===== config.mk =====
export PLATFORM = asap7
export DESIGN_NAME = mb8_console
export DESIGN_NICKNAME = d
export VERILOG_FILES = /design/src/rtl/mb8_console.sv
export SDC_FILE = /design/constraint.sdc
export NUM_CORES = 1
export LEC_CHECK = 0
export ABC_AREA = 1
export BUFFER_PORTS_ARGS = -buffer_cell BUFx2_ASAP7_75t_R
export CORE_MARGIN = 1
export CORE_UTILIZATION = 61
export CORNER = WC
export CTS_BUF_LIST = BUFx16f_ASAP7_75t_R
export DETAILED_ROUTE_END_ITERATION = 10
export GPL_TIMING_DRIVEN = 0
export PLACE_DENSITY = 0.81
export SLEW_MARGIN = 25
export SYNTH_ARGS = -nofsm -noshare
export SYNTH_HDL_FRONTEND = slang
export SYNTH_SLANG_ARGS = --single-unit

===== constraint.sdc =====
# times in ps, capacitances in fF
create_clock -name clk -period 770 [get_ports clk]
set_clock_uncertainty 10 [all_clocks]
set_input_delay 154 -clock clk [delete_from_list [all_inputs] [get_ports clk]]
set_output_delay 154 -clock clk [all_outputs]
set_load 3 [all_outputs]

===== src/rtl/mb8_console.sv =====
`default_nettype none
// ---------------------------------------------------------------------------
// mb8_console: memory-mapped 8N1 serial transmit console with a TX FIFO. Rev 1.0
// ---------------------------------------------------------------------------
module mb8_console #(
  parameter logic [16:0] BASE     = 17'h1FFF0,
  parameter int          BAUD_DIV = 16,
  parameter int          DEPTH    = 16
) (
  input  logic        clk,
  input  logic        rst_n,
  input  logic [16:0] ai,
  input  logic        we,
  input  logic [7:0]  vi,
  output logic [7:0]  vo,
  output logic        sel_o,
  output logic        txd
);

  localparam int PW = $clog2(DEPTH);
  localparam int CW = $clog2(DEPTH + 1);
  localparam int BW = $clog2(BAUD_DIV);
  localparam logic [CW-1:0] FULL_CNT  = CW'(DEPTH);
  localparam logic [BW-1:0] BAUD_LAST = BW'(BAUD_DIV - 1);

  typedef enum logic [1:0] {S_IDLE, S_START, S_DATA, S_STOP} state_t;

  state_t        state_q;
  logic [7:0]    mem_q [DEPTH];
  logic [PW-1:0] wp_q, rp_q;
  logic [CW-1:0] count_q, count_d;
  logic          ovf_q, ovf_d, en_q;
  logic [BW-1:0] baud_q;
  logic [2:0]    bit_q;
  logic [7:0]    shift_q;
  logic [7:0]    vo_q;
  logic          sel_q, txd_q;

  logic          hit, rd, wr_txd, wr_ctrl, rd_status, flush;
  logic          full, empty, busy, baud_end, pop, push, drop;
  logic [8:0]    count_ext;
  logic [7:0]    status, rdata;

  always_comb begin
    hit       = (ai[16:2] == BASE[16:2]);
    rd        = hit & ~we;
    wr_txd    = hit & we & (ai[1:0] == 2'd0);
    wr_ctrl   = hit & we & (ai[1:0] == 2'd2);
    rd_status = rd & (ai[1:0] == 2'd1);
    flush     = wr_ctrl & vi[7];
    full      = (count_q == FULL_CNT);
    empty     = (count_q == '0);
    busy      = (state_q != S_IDLE);
    baud_end  = (baud_q == BAUD_LAST);
    // A new frame may start from IDLE or straight out of the last STOP cycle.
    pop       = en_q & ~empty & ((state_q == S_IDLE) | ((state_q == S_STOP) & baud_end));
    push      = wr_txd & ~full;
    drop      = wr_txd & full;
    ovf_d     = drop | (ovf_q & ~rd_status);
    count_d   = count_q;
    if (push & ~pop)
      count_d = count_q + CW'(1);
    else if (pop & ~push)
      count_d = count_q - CW'(1);
    count_ext = 9'(count_q);
    status    = {4'b0000, ovf_q, busy, empty, full};
    case (ai[1:0])
      2'd1:    rdata = status;
      2'd2:    rdata = {7'b0000000, en_q};
      2'd3:    rdata = (count_ext > 9'd255) ? 8'hFF : count_ext[7:0];
      default: rdata = 8'h00;
    endcase
  end

  always_ff @(posedge clk) begin
    if (push)
      mem_q[wp_q] <= vi;
  end

  always_ff @(posedge clk or negedge rst_n) begin
    if (!rst_n) begin
      state_q <= S_IDLE;
      wp_q    <= '0;
      rp_q    <= '0;
      count_q <= '0;
      ovf_q   <= 1'b0;
      en_q    <= 1'b1;
      baud_q  <= '0;
      bit_q   <= '0;
      shift_q <= '0;
      vo_q    <= '0;
      sel_q   <= 1'b0;
      txd_q   <= 1'b1;
    end else begin
      vo_q  <= rd ? rdata : 8'h00;
      sel_q <= rd;
      ovf_q <= ovf_d;
      if (wr_ctrl)
        en_q <= vi[0];
      if (flush) begin
        wp_q    <= '0;
        rp_q    <= '0;
        count_q <= '0;
      end else begin
        if (push) wp_q <= wp_q + PW'(1);
        if (pop)  rp_q <= rp_q + PW'(1);
        count_q <= count_d;
      end

      // Line level lags the state by one cycle so txd is a clean register output.
      case (state_q)
        S_START: txd_q <= 1'b0;
        S_DATA:  txd_q <= shift_q[0];
        default: txd_q <= 1'b1;
      endcase

      case (state_q)
        S_IDLE: begin
          if (pop) begin
            shift_q <= mem_q[rp_q];
            baud_q  <= '0;
            state_q <= S_START;
          end
        end
        S_START: begin
          if (baud_end) begin
            baud_q  <= '0;
            bit_q   <= '0;
            state_q <= S_DATA;
          end else begin
            baud_q <= baud_q + BW'(1);
          end
        end
        S_DATA: begin
          if (baud_end) begin
            baud_q  <= '0;
            shift_q <= {1'b0, shift_q[7:1]};
            if (bit_q == 3'd7)
              state_q <= S_STOP;
            else
              bit_q <= bit_q + 3'd1;
          end else begin
            baud_q <= baud_q + BW'(1);
          end
        end
        S_STOP: begin
          if (baud_end) begin
            baud_q <= '0;
            if (pop) begin
              shift_q <= mem_q[rp_q];
              state_q <= S_START;
            end else begin
              state_q <= S_IDLE;
            end
          end else begin
            baud_q <= baud_q + BW'(1);
          end
        end
        default: state_q <= S_IDLE;
      endcase
    end
  end

  assign vo    = vo_q;
  assign sel_o = sel_q;
  assign txd   = txd_q;

endmodule
`default_nettype wire


==> impl_metrics.ini, run 1 <==
[floorplan]
core.rowCount = 54
ioPinCount = 38
dieHeight_um = 16.7
core-area_um2 = 214
fp.dieArea_um2 = 280
initial_utilization_pct = 61.8
die_w_um = 16.7

[final_layout]
nets_finish = 1136
final_area_um2 = 147
layout.filler_cells = 1125
layout.cells.most_common_list = 187 x OAI21x1, 137 x INVx1, 129 x AO21x1
n_antenna_cell = 0
ratio_of_cells_with_drive_above_1_in_the_final_layout_pct = 18.9
layout.core_utilization_pct = 68.6
commonest_non_fill_non_tap_cell_in_the_layout = OAI21x1
layout_stage_area_growth_over_the_synthesis_result_pct = 11.0

[placement]
port-buffer-count = 27
dpl.hpwl_um = 2070
postPlaceCellArea_um2 = 139
gp_congestion = 0.619

[drt]
m2Wirelength_um = 1010
route.detailed.wl_per_inst_um = 2.28
route.antenna.remaining_nets = 0
remaining_drc_errors = 0
detailroute.via_count = 9127
drt_iter0_drc = 221
drt-total-wl_um = 2800
first_pass_iters = 4
total_length_of_routed_m4_wires_um = 337
via_per_inst = 7.44
m3_wirelength_um = 1410

[power_and_ir_drop]
powerDensity_nw_per_um2 = 5400
vdd_drop_max_mv = 3.10
report.power.total_uw = 794
leak_nw = 1820

[synth]
yosysUniqueCellTypes = 39
synth_top_cell_by_area = DFFHQNx1
ys_dominant_reg_cell = DFFHQNx1
synth.avg_cell_area_um2 = 0.130
yosys_warnings = 1
ys_seq_elements = 167
syn-instance-count = 1020
yosys-top-cells-area = DFFHQNx1 28%, OAI21x1 16%, DFFASRHQNx1 11%
synth_top_cell_area_share_pct = 28.2
synth.yosys.seq_area_share_pct = 39.4
async_reset_ff_share_pct = 23.4
synth_area_um2 = 132

[critical_path]
worstSetupPathType = flop to flop
worst-path-max-fanout = 10
worst-path-buf-inv = 3
cp-end-kind = flop
critical_path_max_stage_delay_ps = 132
critical_path_cell_sequence = NAND2x2 -> NOR2x2 -> AND2x4 -> INVx3 -> NAND3x2 -> BUFx6f -> NOR2x2 -> INVx1 -> FAx1 -> FAx1 -> XOR2x2 -> NAND2x1 -> OA21x2 -> AOI21x1
worst_path_dominant_cell_family = simple AND/OR/NAND/NOR gates
timing.critical_path.from_type = flop
cp.required_ps = 815
critPathArrivalTime_ps = 723
worst_path_max_delay_cell = DFFASRHQNx1

[global_routing]
total_global_routing_track_utilization_pct = 12.3
largest_net_degree_at_the_start_of_global_routing = 40
grt_overflow = 0
first_pass_grt_wire_length_um = 4320
number_of_global_route_vias_before_repair = 8204

[clock_network]
postCtsSetupRepairBufs = 0
post_cts_resize_count = 0
post_cts_hold_buffer_count = 0
cts.path.max_buffers = 2
clock_latency_ps = 87
clk_pin_slew_ps = 19
cts.sinks = 167
cts.root.buffer_cell = BUFx16f
htree_levels = 4
cts_buffers = 17
tritoncts = built

[sta]
timing.hold.ws_ps = 66.5
finalHoldViolCount = 0
maxSlewViolCount = 0
timing.final.crit_share_pct = 88.1
rsz0062_at_grt = no
setup_tns_ps = 0
timing.final.setup_violations = 0
worst_slew_pin_slew_ps = 182
timing.fmax_ghz = 1.47
final.min_clock_period_ps = 679
slew_headroom_pct = 43.1

[worst_hold_path]
holdCritPathClass = flop to flop

[run_status]
status = complete, no violations

[flow_run]
maxCapViolCount = 0
==> cells by family (layout without fill, tap and decap cells) <==
| logic type | after synthesis | count (layout) | share of synthesized area, % |
|---|---|---|---|
| flip-flops | 167 | 167 | 39.4 |
| XOR/XNOR | 2 | 2 | 0.242 |
| buffers and inverters | 218 | 277 | 10.1 |
| AO/OA/AOI/OAI | 394 | 394 | 32.0 |
| other | 2 | 42 | 0.0661 |
| adder cells (fa/ha/maj) | 2 | 2 | 0.308 |
| AND/OR/NAND/NOR | 235 | 235 | 17.9 |
==> routing by layer <==
metal	up-vias	global-route usage [%]	part of all wire, %
M1	3484	-	-
M2	4978	29.2	36
M3	619	25.5	50
M4	46	3.05	12
M5	0	2.03	1.5
M6	0	0	0
M7	-	0	0
==> path summary, 6_finish.rpt <==
path / startpoint / to / slack [ps] / cells past startpoint
setup / recovery: count_q[2]$_DFFE_PN0P_ / count_q[3]$_DFFE_PN0P_ / 91 / 14
hold / removal: mem_q[1][2]$_DFFE_PP_ / mem_q[1][2]$_DFFE_PP_ / 66 / 1
setup reg to reg: count_q[2]$_DFFE_PN0P_ / count_q[3]$_DFFE_PN0P_ / 91 / 14
hold reg to reg: mem_q[1][2]$_DFFE_PP_ / mem_q[1][2]$_DFFE_PP_ / 66 / 1
max in group asynchronous: rst_n / en_q$_DFFE_PN1P_ / 565 / 1
min in group asynchronous: rst_n / bit_q[1]$_DFFE_PN0P_ / 91 / 1
==> layout make-up <==
type | instances | area [µm²] | share of cell area, %
flip-flops and latches | 167 | 52.1 | 35.5
clock inverters | 12 | 1.27 | 0.863
repair buffers | 27 | 1.98 | 1.35
inverters | 141 | 6.30 | 4.29
multi-input cells | 633 | 66.8 | 45.4
clock buffers | 20 | 6.42 | 4.37
tie cells | 42 | 1.84 | 1.25
plain buffers | 77 | 7.12 | 4.84
well taps | 108 | 3.15 | 2.14
==> worst register-to-register path, delay by kind of cell, from the launching register on <==
kind,cells,stage delay (ps)
AND/OR/NAND/NOR,6,185
flip-flops,1,132
adder cells (fa/ha/maj),2,114
buffers and inverters,3,94
XOR/XNOR,1,65
AO/OA/AOI/OAI,2,47
==> sequential cells by signal (all words and copies together), names as in the netlist <==
name     cells
en_q         1
state_q      2
rp_q         4
txd          1
sel_o        1
vo           5
count_q      5
wp_q         4
ovf_q        1
bit_q        3
mem_q      128
shift_q      8
baud_q       4
==> power breakdown <==
group	switching, mW	internal, mW
Combinational	0.182	0.140
Clock	0.0911	0.145
Sequential	0.0149	0.219
Total	0.288	0.505
==> synth_stat cells (3+ instances only) <==
master	count
AND2x2	10
AND3x1	25
AO21x1	129
AOI211x1	4
AOI21x1	39
BUFx12f	5
BUFx2	54
BUFx3	9
BUFx4f	6
DFFASRHQNx1	39
DFFHQNx1	128
INVx1	136
INVx2	3
NAND2x1	81
NAND2x2	13
NAND3x2	3
NOR2x1	33
NOR2x2	13
NOR3x1	5
OA211x2	3
OA21x2	23
OAI21x1	187
OAI22x1	5
OR3x1	31
OR4x1	17
==> per-stage QoR <==
| stage | worst slack, ps | std cells |
|---|---|---|
| floorplan | 129 | 1060 |
| global placement | 61.9 | 1195 |
| detailed placement | 58.4 | 1195 |
| CTS | 91.6 | 1227 |
| global route | 64.7 | 1227 |
| finish | 91.3 | 1227 |
No activity file was read; power rests on OpenSTA's default activity.
==> inputs of run 2 (changes only) <==
CAP_MARGIN = 30   (was not set)
CORE_ASPECT_RATIO = 1.25   (was not set)
MAX_ROUTING_LAYER = M5   (was not set)
==> run 2 against run 1 <==
  * Final cell count grew 0.98%
  * First-iteration DRC count down 9.0%
  * Via count is 0.22% higher
  * Setup slack got worse by 4.2 ps
  * Critical path type unchanged
  * Highest routed layer unchanged
  * Largest cell class unchanged
==> impl_metrics.ini, run 2 (same netlist as run 1, synthesis figures left out) <==
[placement]
gp_congestion = 0.703
port-buffer-count = 27
dpl.hpwl_um = 2120
dpl_worst_slack_ps = 64.1

[critical_path]
worst_r2r_path_depth = 14
cp-end-kind = flop
critical_path_cell_sequence = NAND2x2 -> NOR2x2 -> AND2x4 -> INVx3 -> NAND3x2 -> BUFx6f -> NOR2x2 -> INVx1 -> FAx1 -> FAx1 -> XOR2x2 -> NAND2x1 -> OA21x2 -> AOI21x1
worst-path-max-fanout = 10
critPathArrivalTime_ps = 726
critical_path_max_stage_delay_ps = 131
worst_path_max_delay_cell = DFFASRHQNx1
worst_path_dominant_cell_family = simple AND/OR/NAND/NOR gates
cp.required_ps = 813
timing.critical_path.from_type = flop
worstSetupPathType = flop to flop
crit_cells = 14
worst-path-buf-inv = 3

[run_status]
status = complete, no violations

[clock_network]
post_cts_hold_buffer_count = 0
postCtsSetupRepairBufs = 0
cts.sinks = 167
cts_buffers = 17
post_cts_resize_count = 0
clk_pin_slew_ps = 18
cts.path.max_buffers = 2
cts.root.buffer_cell = BUFx16f
tritoncts = built
clock_latency_ps = 85
htree_levels = 4

[global_routing]
largest_net_degree_at_the_start_of_global_routing = 40
first_pass_grt_wire_length_um = 4310
total_global_routing_track_utilization_pct = 16.1
number_of_global_route_vias_before_repair = 8303
grt_overflow = 0

[drt]
m3_wirelength_um = 1480
first_pass_iters = 4
drt-total-wl_um = 2780
via_per_inst = 7.38
route.detailed.wl_per_inst_um = 2.24
m2Wirelength_um = 953
total_length_of_routed_m4_wires_um = 255
remaining_drc_errors = 0
detailroute.via_count = 9147
drt_iter0_drc = 201
route.antenna.remaining_nets = 0

[flow_run]
maxCapViolCount = 0

[power_and_ir_drop]
powerDensity_nw_per_um2 = 5310
leak_nw = 1810
vdd_drop_max_mv = 2.91

[sta]
maxSlewViolCount = 0
timing.final.setup_violations = 0
slew_headroom_pct = 43.3
final.min_clock_period_ps = 683
timing.final.crit_share_pct = 88.7
finalHoldViolCount = 0
rsz0062_at_grt = no
setup_tns_ps = 0
timing.fmax_ghz = 1.46
final.setup.worst_slack_ps = 87.1
worst_slew_pin_slew_ps = 181

[floorplan]
core-area_um2 = 213
initial_utilization_pct = 62.3
core.rowCount = 60
die_w_um = 15.2
fp.dieArea_um2 = 280
ioPinCount = 38
dieHeight_um = 18.5

[final_layout]
layout.cells.most_common_list = 187 x OAI21x1, 137 x INVx1, 129 x AO21x1
nets_finish = 1136
largest_reg_flops = 128
layout.filler_cells = 1082
ratio_of_cells_with_drive_above_1_in_the_final_layout_pct = 18.9
top_register = mem_q
layout_stage_area_growth_over_the_synthesis_result_pct = 11.6
n_antenna_cell = 0
commonest_non_fill_non_tap_cell_in_the_layout = OAI21x1
layout_top_registers = mem_q x128, shift_q x8

[worst_hold_path]
hold_depth = 1
holdCritPathClass = flop to flop
-- run 2: cell types whose count changed in the layout (fill, tap and decap cells not counted), sizes merged --
cell,previous run,this run
CKINVDC,1,5
BUF,124,122
INV,152,150
-- run 2: per-layer routing --
layer  up-vias  track usage [%]  part of all wire (%)
M7           -                -                     0
M6           0                -                     0
M5           0             3.36                   3.2
M4          76             2.40                   9.2
M3         534             26.8                    53
M2        5053             27.3                    34
M1        3484                -                     -
-- run 2: cell type report --
type,count,area [µm²],share of cell area (%)
buffer,77,7.12,4.82
multi-input combinational,633,66.8,45.2
timing repair buffer,27,1.98,1.34
clock buffer,18,5.77,3.91
tie,42,1.84,1.24
sequential,167,52.1,35.3
tap,120,3.50,2.37
clock inverter,14,2.39,1.62
inverter,141,6.30,4.26
-- run 2: path summary, 6_finish.rpt --
| path | from | endpoint | slack, ps |
|---|---|---|---|
| setup / recovery | count_q[2]$_DFFE_PN0P_ | count_q[3]$_DFFE_PN0P_ | 87 |
| hold / removal | mem_q[5][2]$_DFFE_PP_ | mem_q[5][2]$_DFFE_PP_ | 66 |
| setup reg to reg | count_q[2]$_DFFE_PN0P_ | count_q[3]$_DFFE_PN0P_ | 87 |
| hold reg to reg | mem_q[5][2]$_DFFE_PP_ | mem_q[5][2]$_DFFE_PP_ | 66 |
| max in group asynchronous | rst_n | en_q$_DFFE_PN1P_ | 569 |
| min in group asynchronous | rst_n | bit_q[0]$_DFFE_PN0P_ | 88 |
-- run 2: power by group --
part	total, mW	internal [mW]	switching (mW)
logic	0.322	0.140	0.181
registers	0.235	0.219	0.0151
clock network	0.228	0.134	0.0941
-- run 2: through the flow --
step / power (mW) / hold WS (ps) / utilization, % / instances / instance area (µm²)
detailed placement: 0.557 / 66.5 / 65.7 / 1207 / 140
finish: 0.785 / 65.9 / 69.5 / 1239 / 148
CTS: 0.781 / 66.4 / 69.5 / 1239 / 148
floorplan: 0.507 / 63.7 / - / 1060 / 134
global placement: 0.554 / 65.6 / 65.7 / 1207 / 140
global route: 0.803 / 69.3 / 69.5 / 1239 / 148
-- run 2: worst reg2reg max path, delay by kind of cell, from the launching register on --
kind,cells,stage delay (ps)
xor+xnor,1,66
flops,1,131
compound gates,2,46
fa+ha+maj,2,118
simple gates,6,186
buf+inv,3,96
==> inputs of run 3 (changes only) <==
BUFFER_PORTS_ARGS = -buffer_cell BUFx3_ASAP7_75t_R   (was -buffer_cell BUFx2_ASAP7_75t_R)
==> run 3 against run 2 <==
  * Combinational power about the same
  * Routed wire length decreased by 0.22%
  * Largest power group unchanged
  * Highest routed layer unchanged
  * Clock power decreased by 2%
  * First-iteration DRC count decreased by 10%
  * Design area decreased by 0.25%
==> impl_metrics.ini, run 3 (same netlist as run 1, synthesis figures left out) <==
[run_status]
status = complete, no violations

[critical_path]
timing.critical_path.from_type = flop
crit_cells = 14
worst_path_max_delay_cell = DFFASRHQNx1
cp.required_ps = 805
worstSetupPathType = flop to flop
cp-end-kind = flop
critPathArrivalTime_ps = 724
worst-path-buf-inv = 3
critical_path_max_stage_delay_ps = 131
critical_path_cell_sequence = NAND2x2 -> NOR2x2 -> AND2x4 -> INVx3 -> NAND3x2 -> BUFx6f -> NOR2x2 -> INVx1 -> FAx1 -> FAx1 -> XOR2x2 -> NAND2x1 -> OA21x2 -> AOI21x1
worst_path_dominant_cell_family = simple AND/OR/NAND/NOR gates
worst_r2r_path_depth = 14
worst-path-max-fanout = 10

[drt]
via_per_inst = 7.31
detailroute.via_count = 9056
first_pass_iters = 4
route.antenna.remaining_nets = 0
drt-total-wl_um = 2770
remaining_drc_errors = 0
drt_iter0_drc = 180
route.detailed.wl_per_inst_um = 2.23

[clock_network]
cts_buffers = 17
post_cts_hold_buffer_count = 0
cts.sinks = 167
cts.root.buffer_cell = BUFx16f
clock_latency_ps = 85
postCtsSetupRepairBufs = 0
clk_pin_slew_ps = 18
cts.path.max_buffers = 2
post_cts_resize_count = 0
tritoncts = built
htree_levels = 4

[floorplan]
core.rowCount = 60
core-area_um2 = 213
ioPinCount = 38
initial_utilization_pct = 62.3
die_w_um = 15.2
dieHeight_um = 18.5
fp.dieArea_um2 = 280

[global_routing]
largest_net_degree_at_the_start_of_global_routing = 40
grt_overflow = 0
number_of_global_route_vias_before_repair = 8221
first_pass_grt_wire_length_um = 4310
grt_util_m4_pct = 2.23
total_global_routing_track_utilization_pct = 16.1
busiest_layer = M2
m3_usage_pct = 27.0
grt_util_m2_pct = 27.3

[power_and_ir_drop]
leak_nw = 1820
vdd_drop_max_mv = 2.41
report.power.total_uw = 779
powerDensity_nw_per_um2 = 5280

[final_layout]
ratio_of_cells_with_drive_above_1_in_the_final_layout_pct = 18.8
layout.cells.most_common_list = 187 x OAI21x1, 138 x INVx1, 129 x AO21x1
layout_top_registers = mem_q x128, shift_q x8
top_register = mem_q
commonest_non_fill_non_tap_cell_in_the_layout = OAI21x1
stdcell_count = 1239
n_antenna_cell = 0
layout.core_utilization_pct = 69.3
final_area_um2 = 147
largest_reg_flops = 128
layout_stage_area_growth_over_the_synthesis_result_pct = 11.4
nets_finish = 1136

[sta]
final.setup.worst_slack_ps = 81.2
timing.final.crit_share_pct = 89.5
timing.fmax_ghz = 1.45
maxSlewViolCount = 0
timing.hold.ws_ps = 65.8
slew_headroom_pct = 40.9
setup_tns_ps = 0
worst_slew_pin_slew_ps = 189
finalHoldViolCount = 0
rsz0062_at_grt = no
final.min_clock_period_ps = 689
timing.final.setup_violations = 0

[placement]
port-buffer-count = 27
dpl.hpwl_um = 2120
place.detailed.instances = 1207
gp_congestion = 0.689
postPlaceCellArea_um2 = 140
dpl_worst_slack_ps = 66.0

[worst_hold_path]
hold_depth = 1
holdCritPathClass = flop to flop

[flow_run]
maxCapViolCount = 0
[run 3: cell types whose count changed in the layout (fill, tap and decap cells not counted), sizes merged]
cell	change
INV	+3
CKINVDC	-3
[run 3: per-layer routing]
layer | vias up | routed length (µm)
M1 | 3484 | -
M2 | 4947 | 934
M3 | 552 | 1480
M4 | 73 | 271
M5 | 0 | 79
M6 | 0 | 0
M7 | - | 0
[run 3: final timing paths]
kind	endpoint	slack (ps)	start
max in group asynchronous	en_q$_DFFE_PN1P_	558	rst_n
max reg2reg	count_q[3]$_DFFE_PN0P_	81	count_q[2]$_DFFE_PN0P_
min reg2reg	mem_q[6][7]$_DFFE_PP_	66	mem_q[6][7]$_DFFE_PP_
min in group asynchronous	bit_q[0]$_DFFE_PN0P_	86	rst_n
min	mem_q[6][7]$_DFFE_PP_	66	mem_q[6][7]$_DFFE_PP_
max	count_q[3]$_DFFE_PN0P_	81	count_q[2]$_DFFE_PN0P_
[run 3: final cells by class]
cell class              instances  area (µm²)
clock inverters                14        1.65
repair buffers                 27        2.36
well taps                     120        3.50
multi-input cells             633        66.8
tie cells                      42        1.84
plain buffers                  77        7.12
fillers                      1113        65.2
flip-flops and latches        167        52.1
inverters                     141        6.30
clock buffers                  18        5.77
[run 3: where the power goes]
group,total [mW],switching (mW),internal (mW)
logic,0.321,0.179,0.141
clock network,0.223,0.0903,0.132
registers,0.235,0.0149,0.219
